--- src/rtl/bounce_emulator.sv ---
// Switch-contact bounce emulator: mirrors clean_in onto noisy_out with glitch bursts.
// Optional macro BOUNCE_RANDOM_GAP_EN adds an LFSR-randomised gap between toggles.
module bounce_emulator #(
  parameter int unsigned BOUNCES   = 5,
  parameter int unsigned GAP_MIN   = 500_000,
  parameter int unsigned RAND_W    = 16,
  parameter logic [15:0] LFSR_SEED = 16'hACE1
) (
  input  logic clk,
  input  logic reset,
  input  logic clean_in,
  input  logic bounce_en,
  output logic noisy_out,
  output logic busy,
  output logic done
);

  typedef enum logic [1:0] {
    IDLE,
    BOUNCE,
    SETTLE
  } state_t;

  localparam logic [8:0] TOG_LOAD = 9'(2 * BOUNCES);
  localparam logic       BURST_ON = (BOUNCES > 0);

  generate
    if (BOUNCES > 255 || GAP_MIN < 1 || GAP_MIN > 32'd16777215 ||
        RAND_W < 1 || RAND_W > 16 || LFSR_SEED == '0) begin : g_bad_cfg
      $error("bounce_emulator: parameter out of range");
    end
  endgenerate

  state_t      state, state_n;
  logic        noisy_n;
  logic        target, target_n;
  logic [8:0]  tog_cnt, tog_n;
  logic [24:0] gap_cnt, gap_n;
  logic [24:0] gap_load;

`ifdef BOUNCE_RANDOM_GAP_EN
  logic [15:0] lfsr;
  logic        lfsr_fb;

  // x^16 + x^14 + x^13 + x^11 + 1, free-running
  assign lfsr_fb = lfsr[15] ^ lfsr[13] ^ lfsr[12] ^ lfsr[10];

  always_ff @(posedge clk) begin
    if (reset) lfsr <= LFSR_SEED;
    else       lfsr <= {lfsr[14:0], lfsr_fb};
  end

  assign gap_load = 25'(GAP_MIN) + 25'(lfsr[RAND_W-1:0]);
`else
  assign gap_load = 25'(GAP_MIN);
`endif

  always_ff @(posedge clk) begin
    if (reset) begin
      state     <= IDLE;
      noisy_out <= 1'b0;
      target    <= 1'b0;
      tog_cnt   <= '0;
      gap_cnt   <= '0;
    end else begin
      state     <= state_n;
      noisy_out <= noisy_n;
      target    <= target_n;
      tog_cnt   <= tog_n;
      gap_cnt   <= gap_n;
    end
  end

  always_comb begin
    state_n  = state;
    noisy_n  = noisy_out;
    target_n = target;
    tog_n    = tog_cnt;
    gap_n    = gap_cnt;
    busy     = 1'b0;
    done     = 1'b0;
    unique case (state)
      IDLE: begin
        if (clean_in != noisy_out) begin
          noisy_n  = clean_in;
          target_n = clean_in;
          if (bounce_en && BURST_ON) begin
            tog_n   = TOG_LOAD;
            gap_n   = gap_load;
            state_n = BOUNCE;
          end
        end
      end
      BOUNCE: begin
        busy = 1'b1;
        if (tog_cnt == '0) begin
          state_n = SETTLE;
        end else if (gap_cnt == 25'd1) begin
          noisy_n = ~noisy_out;
          tog_n   = tog_cnt - 9'd1;
          gap_n   = gap_load;
        end else begin
          gap_n = gap_cnt - 25'd1;
        end
      end
      SETTLE: begin
        // even toggle count already left noisy_out at target
        done    = 1'b1;
        noisy_n = target;
        state_n = IDLE;
      end
      default: state_n = IDLE;
    endcase
  end

endmodule

--- config.mk ---
export PLATFORM = asap7
export DESIGN_NAME = bounce_emulator
export DESIGN_NICKNAME = d
export VERILOG_FILES = /design/src/rtl/bounce_emulator.sv
export SDC_FILE = /design/constraint.sdc
export NUM_CORES = 1
export LEC_CHECK = 0
export ABC_AREA = 1
export ABC_CLOCK_PERIOD_IN_PS = 190
export BUFFER_PORTS_ARGS = -buffer_cell BUFx2_ASAP7_75t_R
export CORE_ASPECT_RATIO = 1.1
export CORE_MARGIN = 2.5
export CORE_UTILIZATION = 45
export CORNER = BC
export DETAILED_ROUTE_END_ITERATION = 8
export PLACE_DENSITY = 0.65
export SYNTH_ARGS = -nofsm -noshare
export SYNTH_HDL_FRONTEND = slang
export SYNTH_SLANG_ARGS = --single-unit
--- constraint.sdc ---
# times in ps, capacitances in fF
create_clock -name clk -period 190 [get_ports clk]
set_input_delay 9.5 -clock clk [delete_from_list [all_inputs] [get_ports clk]]
set_output_delay 9.5 -clock clk [all_outputs]
set_load 1 [all_outputs]
Word-level counts from Yosys, hierarchy flattened

Index checks and enable logic that the tools add are counted.

Reduce and logical (&&, ||, !) cells: 9
Bitwise logic cells: 1
Muxes and demuxes: 20
Equality and inequality tests: 9
Add/subtract/negate cells: 2

Operators by type and width:

| kind                                                | number |
|---|---|
| 2-to-1 mux 25 bit                                   | 4 |
| one-hot mux 25 bit (2 select lines)                 | 1 |
| 2-to-1 mux 9 bit                                    | 4 |
| == test 25 x 1 -> 1 bit (second input constant)     | 1 |
| subtractor 25 x 1 -> 25 bit (second input constant) | 1 |
| one-hot mux 9 bit (2 select lines)                  | 1 |
| != test 2 bit (second input constant)               | 5 |
| zero test 9 bit                                     | 1 |
| subtractor 9 x 1 -> 9 bit (second input constant)   | 1 |
| AND reduction 4 bit                                 | 2 |
| 2-to-1 mux 2 bit                                    | 3 |
| 2-to-1 mux 1 bit                                    | 5 |
| AND reduction 5 bit                                 | 1 |
| one-hot mux 2 bit (2 select lines)                  | 1 |
| one-hot mux 1 bit (3 select lines)                  | 1 |
| AND reduction 3 bit                                 | 1 |
| nonzero test 3 bit                                  | 1 |
| == test 2 x 1 -> 1 bit (second input constant)      | 1 |
| == test 2 bit (second input constant)               | 1 |
| zero test 2 bit                                     | 1 |
| AND reduction 2 bit                                 | 1 |
| nonzero test 2 bit                                  | 1 |
| != test 1 bit                                       | 1 |
| inverter 1 bit                                      | 1 |

Input bits: 4
Logic and storage cells: 46
Bits in registers: 38
Output and inout port bits: 3

Depth between registers and ports, before layout

Gate-level depths: netlist of run 1.

Word-level depth: 4
Gate-level depth with buffers: 9

Worst setup path before layout of run 1

OpenSTA, ideal clock, no wires.

Path type: reg2reg
Start point: register gap_cnt[8]
End point: register tog_cnt[0]
Slack: -28.4 ps
Arrival: 203.1 ps
Data required time: 174.7 ps
Stages on the path, launching flop included: 10
Library setup time: 15.3 ps
Clock period less this slack: 218.4 ps
Cell sequence: DFFHQNx1 -> NAND2x2 -> NOR2x2 -> NAND2x2 -> NOR2x2 -> AOI21x1 -> NOR2x2 -> INVx3 -> NOR2x1 -> NOR2x1

Longest elaborated chain between the ends: 3

Ends and longest elaborated chain:

| what                          | line | text |
|---|---|---|
| start: declaration            | 38   | `logic [24:0] gap_cnt, gap_n;` |
| start signal: assignment      | 70   | `gap_cnt <= gap_n;` |
| == test 25 x 1 -> 1 bit       | 98   | `end else if (gap_cnt == 25'd1) begin` |
| != test 2 bit (no line)       | n/a  |  |
| AND reduction 5 bit (no line) | n/a  |  |
| end signal: assignment        | 69   | `tog_cnt <= tog_n;` |
| end: declaration              | 37   | `logic [8:0] tog_cnt, tog_n;` |

Every way passes these cells.
A chain may end at the register's enable or synchronous reset.

Worst setup path in the final report of run 1

Start point: register noisy_out
End point: register gap_cnt[23]

Longest elaborated chain between the ends: 3

Ends and longest elaborated chain:

| what                          | line | text |
|---|---|---|
| start: declaration            | 13   | `output logic noisy_out,` |
| start signal: assignment      | 67   | `noisy_out <= noisy_n;` |
| != test 1 bit                 | 84   | `if (clean_in != noisy_out) begin` |
| != test 2 bit (no line)       | n/a  |  |
| AND reduction 4 bit (no line) | n/a  |  |

Every way passes these cells.

==> results of run 1 <==
-- logic make-up (layout without fill, tap and decap cells) --
family	count (synthesis)	count (layout)	synth area share [%]
compound gates	77	77	22.3
xor+xnor	9	9	3.73
buf+inv	51	153	6.86
flops	38	38	28.6
simple gates	147	147	38.4
-- what timing repair did --
action,in CTS,in global routing
pin swaps,11,25
hold buffers,2,0
gates resized for setup,3,15
endpoints found under the setup margin,15,26
cloned,0,1
endpoints found under the hold margin,11,0
setup buffers,8,12
-- power by group through the flow --
stage,clock network [W],logic (W),registers [W]
final,0.000266,0.00130,0.000429
after CTS,0.000269,0.00124,0.000429
after global placement,0,0.00120,0.000442
after floorplan,0,0.000867,0.000462
after global routing,0.000276,0.00135,0.000432
after detailed placement,0,0.00120,0.000442
-- cell type report --
cell class / instances / area share (%)
sequential: 38 / 21.7
clock buffer: 8 / 2.24
timing repair buffer: 101 / 18.0
inverter: 44 / 4.04
tap: 70 / 3.98
multi-input combinational: 233 / 50.1
-- layer usage --
layer | vias up | global-route usage [%]
M1 | 1232 | -
M2 | 1552 | 9.19
M3 | 67 | 10.3
M4 | 5 | 1.44
M5 | 0 | 0.839
M6 | 0 | 0
M7 | - | 0
-- synth_stat cells (all sizes together) --
library cell	n
BUF	7
NAND3	7
AND2	6
NOR2	42
AO21	16
AOI211	1
INV	44
NAND2	64
XNOR2	2
OR2	3
AND4	3
AOI221	1
OA21	2
OA211	1
NOR3	8
XOR2	7
AND3	7
OR3	7
OAI21	19
DFFHQN	38
AOI21	37
-- worst max-delay path, stage by stage, from the launching register on --
cell                  delay [ps]
DFFHQNx1_ASAP7_75t_R          44
XNOR2x2_ASAP7_75t_R           30
NAND2x1_ASAP7_75t_R           11
NOR2x1_ASAP7_75t_R            14
INVx2_ASAP7_75t_R             11
NAND2x2_ASAP7_75t_R           10
BUFx6f_ASAP7_75t_R            18
BUFx6f_ASAP7_75t_R            15
OR2x2_ASAP7_75t_R             16
AOI21x1_ASAP7_75t_R            7
-- per-stage QoR --
| step | util, % | cell area [µm²] | power, W | setup TNS [ps] | setup WS (ps) |
|---|---|---|---|---|---|
| after global routing | 62.1 | 51.3 | 0.00206 | -50.9 | -6.00 |
| after floorplan | - | 39.2 | 0.00133 | -509 | -23.5 |
| after global placement | 57.5 | 47.6 | 0.00164 | -0.371 | -0.371 |
| after CTS | 60.1 | 49.7 | 0.00194 | 0 | 0.0375 |
| after detailed placement | 57.5 | 47.6 | 0.00164 | -5.68 | -1.92 |
| final | 62.1 | 51.3 | 0.00199 | 0 | 0.660 |
-- state kept, by name, indices dropped and copies added, names as in the netlist --
register	count
state	2
tog_cnt	9
gap_cnt	25
noisy_out	1
target	1
-- worst max-delay path by stage --
stage | startpoint | to | slack (ps)
after detailed placement | noisy_out | gap_cnt[7] | -2
after floorplan | gap_cnt[8] | tog_cnt[0] | -23
after global routing | noisy_out | gap_cnt[23] | -6
after CTS | tog_cnt[0] | gap_cnt[16] | 0.04
after global placement | noisy_out | gap_cnt[19] | -0.4
final | noisy_out | gap_cnt[23] | 0.7
==> metrics.txt, run 1 <==
M2 Wirelength=around 300 µm; post-synth design cell area=38.7 µm²; die width=13.8 µm; Placed Cells=464; leakage power total=36.6 nW; Final Cycle Share=around 100%; worst clock skew on the final layout=between 4 and 5 ps; synthesized net count=roughly 330; detailed placement HPWL=593 µm; required time at the worst-slack endpoint=approximately 220 ps; worst hold slack after final layout=0.603 ps; number of remaining DRC errors=0; Num CTS Buffers=5; register-to-register setup slack=between 0.6 and 0.7 ps; clock network fraction of total power=13.4%; post-synthesis instance total=around 320; internal power contribution=~0.0011 W; height of the die=between 10 and 15 µm; share of total power in sequential cells=21.5%; min Tclk post-route=189 ps; share of synthesized area occupied by flip-flops and latches=between 20% and 30%; M3 wirelength from detailed routing=406 µm; reg-to-reg critical path startpoint=noisy_out; Post-Layout Cell Count=494; die outline area=204 µm²; class of the tightest hold or removal check=input port to flop; number of nets with antenna violations after routing=0; Setup violations, final=0; Crit path arrival time=222 ps; gp weighted congestion=roughly 0.57; WHS Endpoint=noisy_out; share of final-layout standard cells stronger than drive strength 1=slightly below 40%; multi-input gate area in the final layout=25.7 µm²; synth unique cells=26; Std-Cell Rows=35; most area-consuming cells after synthesis=DFFHQNx1_ASAP7_75t_R 29%, NAND2x1_ASAP7_75t_R 13%, AOI21x1_ASAP7_75t_R 11%; commonest cells after routing, fill and taps aside=84 x BUFx3_ASAP7_75t_R, 44 x NAND2x1_ASAP7_75t_R, 40 x INVx1_ASAP7_75t_R, 37 x AOI21x1_ASAP7_75t_R, 35 x DFFHQNx1_ASAP7_75t_R; RSZ-0062 raised after global routing=true; H-tree depth=2; total of fill cells in the finished design=between 400 and 500; initial cell density of the core=between 40% and 50%; cell type with the largest total area after synthesis=DFFHQNx1_ASAP7_75t_R; highest routed metal layer=M5; relative max-transition margin=83.3%; commonest non-fill, non-tap cell in the layout=BUFx3_ASAP7_75t_R; area fraction of the dominant cell type after synthesis=28.6%; number of nets in the layout=427; depth of the worst register-to-register path=9; number of cells traversed by the worst hold path=3; critical path fanouts, max=10; total of warnings raised by yosys=1; largest buffer count on any clock path=2; Pre-Repair DR Iteration Count=3; reg-to-reg critical path endpoint=gap_cnt[23]; maximum number of pins on one net before global-route repair=13; share of total power in combinational logic=between 60% and 70%; sink count of the clock tree=38; total overflow reported by the global router=0; area added between synthesis and finish=32.6%; first-pass GRT wire length=1.23 mm; Max-Cap Viols=0; insertion delay to the later sink of the worst-skew pair=slightly above 40 ps; vias in the first global route=2768; number of hold violations in the final report=0; Total Routing Usage GR=4.56%; startpoint kind of the worst setup timing path=flop; Root Driver=BUFx2_ASAP7_75t_R; maximum vdd ir drop=9200 µV; mean routed wirelength per cell=1.53 µm; synthesis-stage register bit count=38; Detail Route M4 WL=41 µm; transition at the pin with the smallest max-transition slack=53.5 ps; kind of end point of the critical path=flop; achievable frequency=5280 MHz; core footprint=82.7 µm²; CTS tree=built; Post-Synthesis Mean Instance Area=0.120 µm²; vias per std cell=between 5 and 6; final number of max-transition violations=0; Port-buffer cells=6; I/O pin cnt=7; register area=11.1 µm²; number of design-rule violations left by the first detailed-router iteration=25; total wirelength of the detailed-routed design=between 700 and 800 µm; clock-pin slew on the worst setup and hold paths=29 ps; antenna diode count=0; switching portion of total power=42.9%; total via count in the routed design=2856; Crit Path Class=flop to flop; net load switching power=0.000854 W; run status=finished clean; Min-Delay Startpoint=reset; power per standard cell area=38800 mW/mm²
Note: power is estimated with default switching activity, not from simulation.
==> run 2: changes to the inputs <==
--- a/config.mk
+++ b/config.mk
@@ -7,13 +7,14 @@
 export LEC_CHECK = 0
 export ABC_AREA = 1
 export ABC_CLOCK_PERIOD_IN_PS = 190
-export BUFFER_PORTS_ARGS = -buffer_cell BUFx2_ASAP7_75t_R
+export BUFFER_PORTS_ARGS = -buffer_cell BUFx3_ASAP7_75t_R
 export CORE_ASPECT_RATIO = 1.1
 export CORE_MARGIN = 2.5
 export CORE_UTILIZATION = 45
 export CORNER = BC
 export DETAILED_ROUTE_END_ITERATION = 8
 export PLACE_DENSITY = 0.65
+export REMOVE_ABC_BUFFERS = 1
 export SYNTH_ARGS = -nofsm -noshare
 export SYNTH_HDL_FRONTEND = slang
 export SYNTH_SLANG_ARGS = --single-unit
==> metrics.txt, run 2 (same netlist as run 1, synthesis figures left out) <==
vias per std cell=5.89; M2 Wirelength=289 µm; Std-Cell Rows=35; Num CTS Buffers=5; total via count in the routed design=2880; Placed Cells=456; placed instance area=46.6 µm²; clock network fraction of total power=10.3%; mean routed wirelength per cell=1.53 µm; RSZ-0062 raised after global routing=true; number of hold violations in the final report=0; multi-input gate area in the final layout=25.4 µm²; die outline area=204 µm²; Crit path arrival time=~220 ps; internal power contribution=about 0.0011 W; sink count of the clock tree=38; Crit path largest cell delay=51 ps; relative max-transition margin=87.3%; Total Routing Usage GR=4.48%; M3 wirelength from detailed routing=401 µm; register area=11.1 µm²; number of nets with antenna violations after routing=0; share of total power in sequential cells=between 20% and 30%; Pre-Repair DR Iteration Count=2; gp weighted congestion=approximately 0.55; share of final-layout standard cells stronger than drive strength 1=36.5%; critical path fanouts, max=4; maximum number of pins on one net before global-route repair=15; insertion delay to the later sink of the worst-skew pair=between 40 and 50 ps; power per standard cell area=around 37000 mW/mm²; transition at the pin with the smallest max-transition slack=40.5 ps; top register by number of flip-flops=gap_cnt; number of design-rule violations left by the first detailed-router iteration=21; commonest cells after routing, fill and taps aside=80 x BUFx3_ASAP7_75t_R, 50 x NAND2x1_ASAP7_75t_R, 40 x INVx1_ASAP7_75t_R, 37 x AOI21x1_ASAP7_75t_R, 37 x DFFHQNx1_ASAP7_75t_R; first-pass GRT wire length=1.21 mm; vias in the first global route=2713; net load switching power=0.000827 W; total wirelength of the detailed-routed design=749 µm; leakage power total=35.4 nW; maximum vdd ir drop=a little over 8000 µV; Detail Route M4 WL=38 µm; post-route core utilization=61.2%; min Tclk post-route=189 ps; CTS tree=built; registers with the most flip-flops=gap_cnt: 25 flops, tog_cnt: 9 flops, state: 2 flops; number of remaining DRC errors=0; core footprint=82.7 µm²; cell with the largest stage delay on the worst path=DFFHQNx2_ASAP7_75t_R; detailed placement HPWL=a little under 600 µm; achievable frequency=5290 MHz; run status=finished clean; required time at the worst-slack endpoint=220 ps; Max-Cap Viols=0; Root Driver=BUFx2_ASAP7_75t_R; clock-pin slew on the worst setup and hold paths=27 ps; total power=0.00189 W; die width=13.8 µm; number of nets in the layout=422; share of total power in combinational logic=67.1%; startpoint kind of the worst setup timing path=flop; Crit Path Class=flop to flop; I/O pin cnt=7; Post-Layout Cell Count=489; switching portion of total power=43.8%; worst clock skew on the final layout=4.31 ps; largest buffer count on any clock path=2; kind of end point of the critical path=flop; commonest non-fill, non-tap cell in the layout=BUFx3_ASAP7_75t_R; H-tree depth=2; critical path, cell by cell=NAND2x2, NOR2x1, NAND2x1, NOR2x2, AOI21x1, NOR2x2, INVx4, NAND2x2, AOI21x1; Final Cycle Share=99.5%; max FFs per register=25; antenna diode count=0; height of the die=around 15 µm; total overflow reported by the global router=0; initial cell density of the core=between 40 and 50%; class of the tightest hold or removal check=input port to flop; Port-buffer cells=6; post-route cell area=~51 µm²; Setup violations, final=0; total of fill cells in the finished design=428; area added between synthesis and finish=30.8%; final number of max-transition violations=0
[run 2: final cells by class]
class                           count  area share (%)
Clock buffer                        8            1.56
Inverter                           44            4.00
Multi-Input combinational cell    233            50.2
Sequential cell                    38            21.9
Tap cell                           70            4.03
Timing Repair Buffer               96            18.3
[run 2: path summary, 6_finish.rpt]
kind	from	end	slack, ps	depth (start not counted)
hold reg to reg	tog_cnt[8]	tog_cnt[8]	42	1
setup reg to reg	gap_cnt[17]	tog_cnt[2]	0.9	9
setup / recovery	gap_cnt[17]	tog_cnt[2]	0.9	9
hold / removal	clean_in	target	3	3
[run 2: metrics by stage]
stage               hold WS [ps]  worst slack (ps)  setup TNS [ps]
floorplan                   4.23             -56.4           -1288
detailed placement          28.6             -3.28           -8.66
CTS                        0.633            -0.219          -0.219
finish                      3.34             0.904               0
global placement            28.0             -1.25           -2.40
global route                1.70             -5.65           -40.9
[run 2: timing repair]
action,4_1_cts,5_1_grt
endpoints found under the hold margin,9,0
gates resized for setup,1,20
setup endpoints to repair,9,23
gates cloned,0,0
pin swaps,0,29
hold buffers,4,0
setup buffers,1,21
[run 2: critical path: cells and delay by family, from the launching register on]
kind / cells / cell delay (ps)
simple gates: 6 / 80
flops: 1 / 51
compound gates: 2 / 29
buf+inv: 1 / 14
[run 2: power groups by stage]
stage / clock [W] / combinational, W / sequential, W
2_1_floorplan: 0 / 0.000823 / 0.000460
3_3_place_gp: 0 / 0.00114 / 0.000439
3_5_place_dp: 0 / 0.00115 / 0.000440
4_1_cts: 0.000197 / 0.00116 / 0.000427
5_1_grt: 0.000206 / 0.00132 / 0.000430
6_report: 0.000194 / 0.00127 / 0.000427
[run 2: layer usage]
layer  vias up  GRT usage [%]  share of wire (%)
M6           0              0                  0
M5           0           1.46                2.5
M4          13          0.806                5.1
M3          76           9.73                 54
M1        1222              -                  -
M2        1569           9.48                 39
M7           -              0                  0
